`config.mk`:
```
export PLATFORM = ihp-sg13g2
export DESIGN_NAME = imem_loader
export DESIGN_NICKNAME = d
export VERILOG_FILES = /design/src/rtl/imem_loader_pkg.sv /design/src/rtl/imem_loader_word_pack.sv /design/src/rtl/imem_loader.sv
export SDC_FILE = /design/constraint.sdc
export NUM_CORES = 1
export LEC_CHECK = 0
export BUFFER_PORTS_ARGS = -buffer_cell sg13g2_buf_2
export CAP_MARGIN = 5
export CORE_UTILIZATION = 55
export DETAILED_ROUTE_END_ITERATION = 16
export PLACE_DENSITY = 0.87
export SYNTH_ARGS = -nofsm -noshare
export SYNTH_HDL_FRONTEND = slang
export SYNTH_SLANG_ARGS = --single-unit
```
`constraint.sdc`:
```
create_clock -name clk -period 1.7 [get_ports clk]
set_input_delay 0.17 -clock clk [delete_from_list [all_inputs] [get_ports clk]]
set_output_delay 0.17 -clock clk [all_outputs]
set_load 0.05 [all_outputs]
```
`src/rtl/imem_loader_pkg.sv`:
```
// Shared loader definitions: state encodings and frame geometry.
// Used by imem_loader and ldr_word_pack.
package imem_loader_pkg;

  localparam int LDR_HDR_BYTES  = 2;
  localparam int LDR_WORD_BYTES = 4;
  localparam int LDR_BCNT_W     = $clog2(LDR_WORD_BYTES);

  typedef enum logic [2:0] {
    LDR_S_HDR0 = 3'd0,
    LDR_S_HDR1 = 3'd1,
    LDR_S_DATA = 3'd2,
    LDR_S_WR   = 3'd3,
    LDR_S_CHK  = 3'd4,
    LDR_S_DONE = 3'd5,
    LDR_S_ERR  = 3'd6
  } ldr_state_e;

endpackage

```
`src/rtl/imem_loader_word_pack.sv`:
```
// Packs accepted bytes MSB-first into a 32-bit word; word_vld_o strobes
// combinationally on the cycle the last byte of a word is accepted.
module ldr_word_pack
  import imem_loader_pkg::*;
(
  input  logic        clk,
  input  logic        reset,
  input  logic        byte_acc_i,
  input  logic [7:0]  byte_i,
  output logic        word_vld_o,
  output logic [31:0] word_o
);

  logic [23:0]           shift_q, shift_d;
  logic [LDR_BCNT_W-1:0] cnt_q, cnt_d;

  always_comb begin
    shift_d = shift_q;
    cnt_d   = cnt_q;
    if (byte_acc_i) begin
      shift_d = {shift_q[15:0], byte_i};
      cnt_d   = cnt_q + 1'b1;
    end
  end

  assign word_vld_o = byte_acc_i && (cnt_q == LDR_BCNT_W'(LDR_WORD_BYTES - 1));
  assign word_o     = {shift_q, byte_i};

  always_ff @(posedge clk) begin
    if (!reset) begin
      shift_q <= '0;
      cnt_q   <= '0;
    end else begin
      shift_q <= shift_d;
      cnt_q   <= cnt_d;
    end
  end

endmodule

```
`src/rtl/imem_loader.sv`:
```
// Host byte stream -> instr_mem write port loader, holds the core until loaded.
// Optional trailing XOR checksum byte enabled by LDR_CHKSUM_EN.
module imem_loader
  import imem_loader_pkg::*;
#(
  parameter logic [31:0] BASE_ADDR = 32'h0000_0000,
  parameter int          MAX_WORDS = 1024
) (
  input  logic        clk,
  input  logic        reset,
  input  logic        byte_vld_ldr_i,
  input  logic [7:0]  byte_ldr_i,
  output logic        byte_rdy_ldr_o,
  output logic        wr_en_imem_ldr_o,
  output logic [31:0] addr_imem_ldr_o,
  output logic [31:0] wr_instr_imem_ldr_o,
  output logic        cpu_run_ldr_o,
  output logic        done_ldr_o,
  output logic        err_ldr_o
);

  localparam int          IDX_W       = $clog2(MAX_WORDS) + 1;
  localparam logic [31:0] MAX_WORDS_U = 32'(MAX_WORDS);
`ifdef LDR_CHKSUM_EN
  localparam ldr_state_e  S_LAST      = LDR_S_CHK;
`else
  localparam ldr_state_e  S_LAST      = LDR_S_DONE;
`endif

  ldr_state_e        state_q, state_d;
  logic [15:0]       n_q, n_d;
  logic [IDX_W-1:0]  idx_q, idx_d;
  logic [IDX_W-1:0]  idx_inc;
  logic              wr_en_q, wr_en_d;
  logic [31:0]       addr_q, addr_d;
  logic [31:0]       data_q, data_d;
  logic [15:0]       n_full;
  logic              byte_rdy;
  logic              byte_acc;
  logic              word_vld;
  logic [31:0]       word_packed;
`ifdef LDR_CHKSUM_EN
  logic [7:0]        xor_q, xor_d;
`endif

  // Ready is gated by reset so every output reads 0 while reset is held.
  assign byte_rdy = reset && (state_q == LDR_S_HDR0 || state_q == LDR_S_HDR1 ||
                              state_q == LDR_S_DATA || state_q == LDR_S_CHK);
  assign byte_acc = byte_vld_ldr_i && byte_rdy;
  assign n_full   = {n_q[15:8], byte_ldr_i};
  assign idx_inc  = idx_q + 1'b1;

  ldr_word_pack u_pack (
    .clk        (clk),
    .reset      (reset),
    .byte_acc_i (byte_acc && (state_q == LDR_S_DATA)),
    .byte_i     (byte_ldr_i),
    .word_vld_o (word_vld),
    .word_o     (word_packed)
  );

  always_comb begin
    state_d = state_q;
    n_d     = n_q;
    idx_d   = idx_q;
    wr_en_d = 1'b0;
    addr_d  = addr_q;
    data_d  = data_q;
`ifdef LDR_CHKSUM_EN
    xor_d   = xor_q;
    if (byte_acc && state_q != LDR_S_CHK) xor_d = xor_q ^ byte_ldr_i;
`endif
    case (state_q)
      LDR_S_HDR0: begin
        if (byte_acc) begin
          n_d     = {byte_ldr_i, 8'h00};
          state_d = LDR_S_HDR1;
        end
      end
      LDR_S_HDR1: begin
        if (byte_acc) begin
          n_d = n_full;
          if (n_full == 16'd0)                  state_d = S_LAST;
          else if ({16'd0, n_full} > MAX_WORDS_U) state_d = LDR_S_ERR;
          else                                  state_d = LDR_S_DATA;
        end
      end
      LDR_S_DATA: begin
        // Write strobe is registered, so it is high exactly for the WR cycle.
        if (word_vld) begin
          wr_en_d = 1'b1;
          addr_d  = BASE_ADDR + (32'(idx_q) << 2);
          data_d  = word_packed;
          state_d = LDR_S_WR;
        end
      end
      LDR_S_WR: begin
        idx_d   = idx_inc;
        state_d = (32'(idx_inc) == 32'(n_q)) ? S_LAST : LDR_S_DATA;
      end
`ifdef LDR_CHKSUM_EN
      LDR_S_CHK: begin
        if (byte_acc) state_d = (byte_ldr_i == xor_q) ? LDR_S_DONE : LDR_S_ERR;
      end
`endif
      LDR_S_DONE: state_d = LDR_S_DONE;
      LDR_S_ERR:  state_d = LDR_S_ERR;
      default:    state_d = LDR_S_ERR;
    endcase
  end

  always_ff @(posedge clk) begin
    if (!reset) begin
      state_q <= LDR_S_HDR0;
      n_q     <= '0;
      idx_q   <= '0;
      wr_en_q <= 1'b0;
      addr_q  <= '0;
      data_q  <= '0;
`ifdef LDR_CHKSUM_EN
      xor_q   <= '0;
`endif
    end else begin
      state_q <= state_d;
      n_q     <= n_d;
      idx_q   <= idx_d;
      wr_en_q <= wr_en_d;
      addr_q  <= addr_d;
      data_q  <= data_d;
`ifdef LDR_CHKSUM_EN
      xor_q   <= xor_d;
`endif
    end
  end

  assign byte_rdy_ldr_o      = byte_rdy;
  assign wr_en_imem_ldr_o    = wr_en_q;
  assign addr_imem_ldr_o     = addr_q;
  assign wr_instr_imem_ldr_o = data_q;
  assign done_ldr_o          = (state_q == LDR_S_DONE);
  assign cpu_run_ldr_o       = (state_q == LDR_S_DONE);
  assign err_ldr_o           = (state_q == LDR_S_ERR);

endmodule

```
[Word level (Yosys, flattened, before mapping)]
Index checks and enable logic that the tools add are counted.
Widths: inputs -> output; s select.
Operators by class
  equality and inequality tests: 11
  bitwise gates (word level): 1
  order comparisons: 1
  reductions and logical operators: 15
  muxes and demuxes: 11
  $add $sub $neg: 2
Operators with widths (number)
  $pmux 16 s2: 1
  $mux 3: 6
  $eq 11x16->1: 1
  $gt 16x11->1 const B: 1
  $logic_not 16->1: 1
  $mux 16: 1
  $pmux 3 s5: 1
  $add 11x1->11 const B: 1
  $eq 3x3->1 const B: 3
  $reduce_and 3->1: 3
  $mux 8: 1
  $eq 3x2->1 const B: 2
  $logic_and 1x1->1: 4
  $ne 2x2->1 const B: 2
  $reduce_and 2->1: 2
  $eq 3x1->1 const B: 1
  $logic_not 3->1: 1
  $logic_or 1x1->1: 3
  $add 2x1->2 const B: 1
  $eq 2x2->1 const B: 1
  $ne 2x1->1 const B: 1
  $reduce_bool 2->1: 1
  $mux 1: 1
  $not 1->1: 1
Storage, ports and cells
  logic and storage cells: 50
  bits of input ports: 11
  register bits: 100

[Depth between registers and ports, before layout]
Gate-level depths: netlist (run 1).
  depth in word-level cells: 10
  gate-level depth with buffers: 11
  depth with buffers taken out: 6

[By module]
From an unflattened synthesis (run 1), not the netlist that was laid out.
Second synthesis, totals
  cells, all modules: 521
  area total of the unflattened synthesis: 9057.5 µm²
By module, submodules not included
  imem_loader: cells an instance 425, instances 1, area an instance 6809.4 µm²
  ldr_word_pack: cells an instance 96, instances 1, area an instance 2248.0 µm²

[Least setup slack after synthesis (run 1)]
Ideal clock, no wire load.
  path type: register -> register
  from: register idx_q[2]
  to: register state_q[0]
  setup slack: 0.520 ns
  stages on the path, launching flop included: 9
  required time: 1.571 ns
  buffers on the path: 2
  clock period less this slack: 1.180 ns
  setup time: 0.129 ns
  arrival time: 1.050 ns
  cell sequence: dfrbpq_1 > buf_8 > nand4_1 > buf_4 > xor2_1 > nand3b_1 > a221oi_1 > nand4_1 > o21ai_1
Between the ends
  longest elaborated chain between the ends: 4
Ends and longest elaborated chain
  start, declared: line imem_loader.sv:32  | logic [IDX_W-1:0] idx_q, idx_d;
  start signal, assigned: line imem_loader.sv:126  | idx_q <= idx_d;
  $add 11x1->11: line imem_loader.sv:51  | assign idx_inc = idx_q + 1'b1;
  $eq 11x16->1: line imem_loader.sv:99  | state_d = (32'(idx_inc) == 32'(n_q)) ? S_LAST : LDR_S_DATA;
  $mux 3: line imem_loader.sv:99
  $pmux 3 s5: line imem_loader.sv:73  | case (state_q)
  end signal, assigned: line imem_loader.sv:124  | state_q <= state_d;
  end, declared: line imem_loader.sv:30  | ldr_state_e state_q, state_d;
No other way between the ends.
A chain may end at the register's enable or synchronous reset.

[Worst setup path after layout (run 1)]
  from: register state_q[1]
  to: register u_pack.shift_q[8]
Between the ends
  longest elaborated chain between the ends: 7
Ends and longest elaborated chain
  $eq 3x1->1 / $logic_not 3->1 (equally long branches): line imem_loader.sv:47  | assign byte_rdy = reset && (state_q == LDR_S_HDR0 || state_q == LDR_S_HDR1 ||
  $logic_or 1x1->1 (2 in a row): line imem_loader.sv:47
  $logic_or 1x1->1: line imem_loader.sv:48  | state_q == LDR_S_DATA || state_q == LDR_S_CHK);
  $logic_and 1x1->1: line imem_loader.sv:47
  $logic_and 1x1->1: line imem_loader.sv:49  | assign byte_acc = byte_vld_ldr_i && byte_rdy;
  $logic_and 1x1->1 *: line imem_loader.sv:56  | .byte_acc_i (byte_acc && (state_q == LDR_S_DATA)),
  end signal, assigned: line imem_loader_word_pack.sv:34  | shift_q <= shift_d;
  end, declared: line imem_loader_word_pack.sv:14  | logic [23:0] shift_q, shift_d;
Mark *: on every way between the ends. The rest lies on a longest branch, timed or not.

==> results of run 1 <==
## registers in the layout (all words and copies together), names as in the netlist
signal and cells:
wr_instr_imem_ldr_o 32, state_q 3, addr_imem_ldr_o 11, u_pack.cnt_q 2, u_pack.shift_q 24, n_q 16, idx_q 11, wr_en_imem_ldr_o 1
## layout make-up
cell class | instances | area (um2)
Fill cell | 777 | 5320
Sequential cell | 100 | 4900
Multi-Input combinational cell | 379 | 3440
Timing Repair Buffer | 107 | 896
Tie cell | 121 | 878
Clock buffer | 17 | 392
Clock inverter | 12 | 65.3
Inverter | 5 | 29.0
## metrics by stage
stage / worst slack, ns / hold WS [ns]
after global routing: 0.0815 / 0.0274
after CTS: 0.169 / 0.0236
after floorplan: 0.520 / 0.263
final: 0.218 / 0.0375
after detailed placement: 0.186 / 0.282
after global placement: 0.245 / 0.273
## worst max-delay path: stages, from the launching register on
cell,delay (ns)
dfrbpq_1,0.26
inv_1,0.15
nor3_2,0.13
buf_1,0.16
buf_1,0.16
buf_1,0.16
buf_1,0.17
nand2_1,0.08
a21oi_1,0.08
## layer usage
| layer | global-route usage [%] | routed length (um) |
|---|---|---|
| Metal2 | 21.5 | 8740 |
| Metal3 | 12.1 | 6570 |
| Metal4 | 0.395 | 565 |
| Metal5 | 0 | 0 |
## path summary, 6_finish.rpt
| path | from | end | slack, ns |
|---|---|---|---|
| max | state_q[1] | u_pack.shift_q[8] | 0.22 |
| max reg2reg | state_q[1] | u_pack.shift_q[8] | 0.22 |
| min | byte_ldr_i[0] | wr_instr_imem_ldr_o[0] | 0.04 |
| min reg2reg | u_pack.shift_q[18] | wr_instr_imem_ldr_o[26] | 0.29 |
## logic make-up after synthesis
| group | synth area share, % |
|---|---|
| AOI/OAI and AO/OA | 10.9 |
| xor gates and xnor gates | 3.21 |
| buffers and inverters | 7.70 |
| DFF | 54.1 |
| muxes | 1.20 |
| other | 0.160 |
| and+or+nand+nor | 22.7 |
## power by group through the flow
stage,clock (mW),sequential (mW),combinational [mW]
detailed placement,0,3.27,0.237
CTS,1.33,3.23,0.238
global route,1.41,3.23,0.272
finish,1.30,3.23,0.248
floorplan,0,3.26,0.209
global placement,0,3.27,0.230
## cell usage after synthesis (7+ instances only)
cell,number
nand3_1,16
nand2_1,129
buf_8,9
nor2_1,14
nand2b_1,39
buf_2,11
and2_1,7
dfrbpq_1,100
o21ai_1,58
xnor2_1,15
buf_1,41
a21oi_1,47
==> qor.yml, run 1 <==
ctsResizeCount: 0
ir_drop_v: 0.00578
hold_depth: 3
dpl_cell_area_um2: 10100
antenna_found_initial: 0
htreeDepth: 4
reg2regPathDepth: 8
tap-cell-count: 0
overflow: 0
hold_path_class: "input port to register"
post-route-util_pct: 66.6
dr.pass1.iters: 4
grt_pass1_vias: 4057
synth-main-ff-cell: "dfrbpq_1"
drive_gt1_share_pct: 12.0
relSlewSlack_pct: 89.9
vias_per_cell: 5.31
synth.distinct_cells: 34
synth_area_um2: 9050
synth_top_area_share_pct: 54.1
gp_congestion: 0.513
status: "complete, but fails checks"
ys_ff_latch: 100
cts.sinks: 100
clock.fmax_mhz: 675
hold_buffers: 0
final_cell_mix: "nand2_1, dfrbpq_1, tiehi"
grt_pass1_wl_mm: 25.4
clk_latency_ns: 0.33
powerDensity_nw_per_um2: 450
hold_viol: 0
pwr-share-comb_pct: 5.2
cts-root-buf: "buf_4"
tns_ns: 0
core.rowCount: 33
yosys_warnings: 1
area_growth_pct: 17.1
postLayoutCellArea_um2: 10600
drv_slew: 0
synth_area_leader_cell: "dfrbpq_1"
crit_type: "register to register"
tightest_slew_ns: 0.252
cts_inserted_buffers: 17
io_pins: 80
antenna_left: 0
p_seq_share_pct: 67.7
seq_area_frac_synth_pct: 54.1
post-place-cells: 711
crit_required_ns: 1.90
drc: 0
io_buffers: 58
drv_fanout: 1
drt-initial-drc-count: 297
avgSynthCellArea_um2: 16.4
clk_pin_slew_ns: 0.04
clock_path_buffers: 2
period_share_pct: 87.2
instances_no_fill: 741
cp_max_fo: 8
start_util_pct: 56.8
dp_hpwl_mm: 12.6
violations: "max-fanout violations"
die_h_um: 163
core_um2: 15900
finalPower_mw: 4.78
synthTopCellsByArea: "dfrbpq_1, nand2_1, o21ai_1"
critPathArrivalTime_ns: 1.68
power_frac_clock_pct: 27.1
nets: 742
p_sw_mw: 0.764
cts_setup_buffers: 0
rsz0062_at_grt: "false"
grt_max_degree: 17
period_needed_ns: 1.48
drv_cap: 0
via_count: 3932
setup_viol: 0
p_int_mw: 4.01
end_kind: "register"
dieArea_um2: 26700
power.leakage_nw: 383
start_kind: "register"
syn_inst: 551
wl_mm: 15.9
final_common_cell: "nand2_1"
chipWidth_um: 163
finClkSkew_ns: 0.00329
wl_per_cell_um: 21.4
switching_share_pct: 16.0
groute.usage.overall_pct: 8.22
cts_tree: "built"
antenna_cells: 0
Note: power is estimated with default switching activity, not from simulation.
==> run 2: changes to the inputs <==
--- a/config.mk
+++ b/config.mk
@@ -7,6 +7,7 @@
 export LEC_CHECK = 0
 export BUFFER_PORTS_ARGS = -buffer_cell sg13g2_buf_2
 export CAP_MARGIN = 5
+export CORE_MARGIN = 25
 export CORE_UTILIZATION = 55
 export DETAILED_ROUTE_END_ITERATION = 16
 export PLACE_DENSITY = 0.87
==> qor.yml, run 2 (same netlist as run 1, synthesis figures left out) <==
cts_setup_buffers: 0
core_um2: 15900
clk_pin_slew_ns: 0.04
tap-cell-count: 0
grt_pass1_wl_mm: 26.1
drive_gt1_share_pct: 11.3
final_common_cell: "nand2_1"
crit_required_ns: 1.90
final_cell_mix: "nand2_1, dfrbpq_1, tiehi"
ir_drop_v: 0.0122
critPathMaxStageDelay_ns: 0.26
crit_top_cell: "buf_1"
hold_depth: 3
gp_congestion: 0.517
hold_viol: 0
num-fill-cells: 797
cts_tree: "built"
antenna_cells: 0
end_kind: "register"
nets: 745
critPathArrivalTime_ns: 1.72
worst-path-stages: 8
core.rowCount: 33
via_count: 3959
start_kind: "register"
clock_path_buffers: 2
rsz0062_at_grt: "false"
violations: "max-fanout violations"
overflow: 0
drv_fanout: 1
clock.fmax_mhz: 659
cp_top_family: "buffers and inverters"
post-place-cells: 715
power.leakage_nw: 379
io_buffers: 58
wl_mm: 16.4
drv_slew: 0
grt_pass1_vias: 4104
htreeDepth: 4
die_h_um: 178
period_needed_ns: 1.52
cts.sinks: 100
clk_latency_ns: 0.34
chipWidth_um: 178
wl_per_cell_um: 22.0
reg2regPathDepth: 8
antenna_left: 0
hold_buffers: 0
powerDensity_nw_per_um2: 451
vias_per_cell: 5.32
cts-root-buf: "buf_4"
drt-initial-drc-count: 295
ctsResizeCount: 0
finClkSkew_ns: 0.00778
tightest_slew_ns: 0.334
grt_max_degree: 17
io_pins: 80
largest_reg_flops: 32
groute.usage.overall_pct: 7.24
start_util_pct: 56.8
period_share_pct: 89.2
dieArea_um2: 31800
crit_slowest_cell: "dfrbpq_1"
hold_path_class: "input port to register"
crit_buf_inv: 4
tns_ns: 0
dr.pass1.iters: 4
drv_cap: 0
finalPower_mw: 4.79
crit_chain: "inv_1 > nor3_2 > nand3_1 > inv_2 > buf_1 > buf_1 > nand2_1 > o21ai_1"
instances_no_fill: 744
cts_inserted_buffers: 17
area_growth_pct: 17.2
post-route-util_pct: 66.6
antenna_found_initial: 0
cp_max_fo: 8
relSlewSlack_pct: 86.7
crit_type: "register to register"
setup_viol: 0
dp_hpwl_mm: 13.3
drc: 0
status: "complete, but fails checks"
## run 2: changes by cell type in the layout (fill, tap and decap cells not counted), sizes merged
| cell | previous run | this run |
|---|---|---|
| buf | 124 | 127 |
## run 2: cell type report
class	count	area [um2]	area share, %
Timing Repair Buffer	110	904	8.52
Tie cell	121	878	8.28
Sequential cell	100	4900	46.2
Multi-Input combinational cell	379	3440	32.5
Clock buffer	17	392	3.69
Clock inverter	12	65.3	0.616
Inverter	5	29.0	0.274
## run 2: where the power goes
part / total (mW) / switching (mW) / internal, mW
Sequential: 3.23 / 0.0186 / 3.21
Combinational: 0.249 / 0.181 / 0.0673
Clock: 1.31 / 0.575 / 0.731
## run 2: worst reg2reg max path: cells and delay by family, from the launching register on
family / cells / stage delay [ns]
buffers and inverters: 4 / 0.62
flip-flops: 1 / 0.26
AND/OR/NAND/NOR: 3 / 0.43
AO/OA/AOI/OAI: 1 / 0.05
## run 2: worst paths after layout
| check | start | end | slack [ns] |
|---|---|---|---|
| max | state_q[1] | wr_instr_imem_ldr_o[3] | 0.18 |
| min | byte_ldr_i[0] | wr_instr_imem_ldr_o[0] | 0.03 |
| max reg2reg | state_q[1] | wr_instr_imem_ldr_o[3] | 0.18 |
| min reg2reg | addr_imem_ldr_o[4] | addr_imem_ldr_o[4] | 0.29 |
## run 2: per-layer routing
layer / part of all wire [%] / track usage, % / routed length [um]
Metal5: 0.42 / 0 / 69
Metal4: 3.8 / 0 / 616
Metal2: 53 / 18.9 / 8680
Metal3: 43 / 11.0 / 7030
## run 2: per-stage QoR
| step | instance area (um2) | hold slack, ns | setup WS, ns |
|---|---|---|---|
| after floorplan | 9920 | 0.263 | 0.520 |
| after global placement | 10200 | 0.274 | 0.246 |
| after detailed placement | 10200 | 0.283 | 0.208 |
| after CTS | 10600 | 0.0141 | 0.198 |
| after global routing | 10600 | 0.00563 | 0.0285 |
| final | 10600 | 0.0334 | 0.183 |
==> run 3: changes to the inputs <==
--- a/config.mk
+++ b/config.mk
@@ -5,12 +5,13 @@
 export SDC_FILE = /design/constraint.sdc
 export NUM_CORES = 1
 export LEC_CHECK = 0
+export ABC_AREA = 1
 export BUFFER_PORTS_ARGS = -buffer_cell sg13g2_buf_2
 export CAP_MARGIN = 5
 export CORE_MARGIN = 25
 export CORE_UTILIZATION = 55
 export DETAILED_ROUTE_END_ITERATION = 16
-export PLACE_DENSITY = 0.87
+export PLACE_DENSITY = 0.88
 export SYNTH_ARGS = -nofsm -noshare
 export SYNTH_HDL_FRONTEND = slang
 export SYNTH_SLANG_ARGS = --single-unit
==> qor.yml, run 3 <==
status: "complete, but fails checks"
violations: "max-fanout violations"
postLayoutCellArea_um2: 10300
grt_max_degree: 17
hold_path.startpoint: "byte_ldr_i[7]"
cp_max_fo: 5
min_to: "wr_instr_imem_ldr_o[7]"
r2r_start: "idx_q[1]"
synth-main-ff-cell: "dfrbpq_1"
instances_no_fill: 730
end_kind: "register"
vias_per_cell: 5.26
crit_required_ns: 1.93
via_count: 3837
grt_pass1_wl_mm: 25.3
cts.sinks: 100
syn_inst: 522
reg2regPathDepth: 12
hold_path_class: "input port to register"
grt_pass1_vias: 3938
overflow: 0
avgSynthCellArea_um2: 16.2
post-place-cells: 697
largest_reg_flops: 32
tap-cell-count: 0
dieArea_um2: 30200
synth_area_leader_cell: "dfrbpq_1"
antenna_cells: 0
clock_path_buffers: 2
r2r_setup_slack_ns: 0.06
final_common_cell: "tiehi"
clk_latency_ns: 0.34
synth_comb_area_leader: "compound AO/OA/AOI/OAI gates"
period_share_pct: 96.8
wl_per_cell_um: 22.0
wl_mm: 16.0
seq_area_frac_synth_pct: 58.0
ys_ff_latch: 100
drive_gt1_share_pct: 14.1
drv_slew: 0
clock.fmax_mhz: 608
start_util_pct: 56.6
synthTopCellsByArea: "dfrbpq_1, o21ai_1, a21oi_1"
final_cell_mix: "tiehi, dfrbpq_1, o21ai_1"
area_growth_pct: 22.1
drc: 0
synth_area_um2: 8440
gp_congestion: 0.558
die_h_um: 174
rsz0062_at_grt: "true"
cts_inserted_buffers: 17
powerDensity_nw_per_um2: 481
synth-compound-area-share_pct: 16.0
antenna_found_initial: 0
synth_top_area_share_pct: 58.0
nets: 731
io_pins: 80
hold_viol: 0
drv_fanout: 1
period_needed_ns: 1.64
synth_mux_area_share_pct: 0
cts-root-buf: "buf_4"
finClkSkew_ns: 0.00890
synth.distinct_cells: 31
antenna_left: 0
groute.usage.overall_pct: 7.14
dpl_cell_area_um2: 9800
synth_xor_area_share_pct: 1.38
yosysMostFrequentCell: "dfrbpq_1"
core.rowCount: 32
setup_viol: 0
r2r_end: "state_q[2]"
crit_type: "register to register"
ir_drop_v: 0.00660
chipWidth_um: 174
critPathArrivalTime_ns: 1.87
cts_tree: "built"
hold_depth: 3
drt-initial-drc-count: 225
drv_cap: 0
power.leakage_nw: 344
clk_pin_slew_ns: 0.04
htreeDepth: 4
num-fill-cells: 692
crit_chain: "nand2_2 > nor3_2 > nand4_1 > buf_2 > nor2_2 > nand3_1 > xor2_1 > xnor2_1 > nand3_1 > nand2_1 > nand2_2 > nor2b_2"
core_um2: 14900
yosys_warnings: 1
dp_hpwl_mm: 13.2
dr.pass1.iters: 4
tightest_slew_ns: 0.242
relSlewSlack_pct: 90.4
crit_slowest_cell: "dfrbpq_1"
tns_ns: 0
synthTopCellsByCount: "dfrbpq_1, o21ai_1, inv_1"
critPathMaxStageDelay_ns: 0.25
start_kind: "register"
synth_simple_gate_area_share_pct: 15.5
io_buffers: 58
==> run 3: critical path: cells and delay by family, from the launching register on <==
kind,cells,cell delay [ns]
and+or+nand+nor,9,0.86
DFF,1,0.25
buffers and inverters,1,0.11
xor gates and xnor gates,2,0.31
==> run 3: cell type report <==
| cell class | count | area (um2) | share of cell area (%) |
|---|---|---|---|
| Multi-Input combinational cell | 307 | 2780 | 27.0 |
| Inverter | 65 | 357 | 3.47 |
| Clock inverter | 12 | 65.3 | 0.634 |
| Timing Repair Buffer | 108 | 929 | 9.02 |
| Tie cell | 121 | 878 | 8.52 |
| Clock buffer | 17 | 392 | 3.80 |
| Sequential cell | 100 | 4900 | 47.6 |
==> run 3: metrics by stage <==
step / power, mW / utilization [%] / worst slack, ns / hold WS (ns)
floorplan: 3.58 / - / 0.188 / 0.266
global placement: 3.64 / 65.7 / 0.174 / 0.277
detailed placement: 3.66 / 65.7 / 0.0398 / 0.279
CTS: 4.97 / 68.7 / 0.0223 / 0.0368
global route: 5.10 / 69.1 / -0.0505 / 0.0267
finish: 4.95 / 69.1 / 0.0551 / 0.0458
==> run 3: routing by layer <==
layer   global-route usage (%)  wire length, um  vias to the layer above
Metal2                    18.2             8480                     1667
Metal4                   0.101              606                        2
Metal5                       0                6                        -
Metal3                    11.1             6940                       95
Metal1                       -                -                     2073
==> run 3: timing repair <==
action,CTS,global route
endpoints found under the setup margin,0,50
gates resized for setup,0,6
hold buffers,0,0
setup buffers,0,4
hold endpoints to repair,0,0
==> run 3: cell families (layout without fill, tap and decap cells) <==
| kind of cell | count (synthesis) | in the layout |
|---|---|---|
| xor gates and xnor gates | 8 | 8 |
| buffers and inverters | 113 | 202 |
| and+or+nand+nor | 153 | 153 |
| DFF | 100 | 100 |
| other | 2 | 121 |
| AOI/OAI and AO/OA | 146 | 146 |
==> run 3: worst max-delay path by stage <==
stage,from,to,cells after the start
global route,idx_q[1],state_q[2],12
floorplan,state_q[2],addr_imem_ldr_o[10],12
global placement,idx_q[1],state_q[2],11
finish,idx_q[1],state_q[2],12
detailed placement,idx_q[1],state_q[2],11
CTS,idx_q[1],state_q[2],11
==> run 3: power breakdown <==
group	internal, mW	total, mW	switching (mW)
sequential	3.27	3.30	0.0330
clock	0.732	1.31	0.577
combinational	0.0882	0.338	0.250
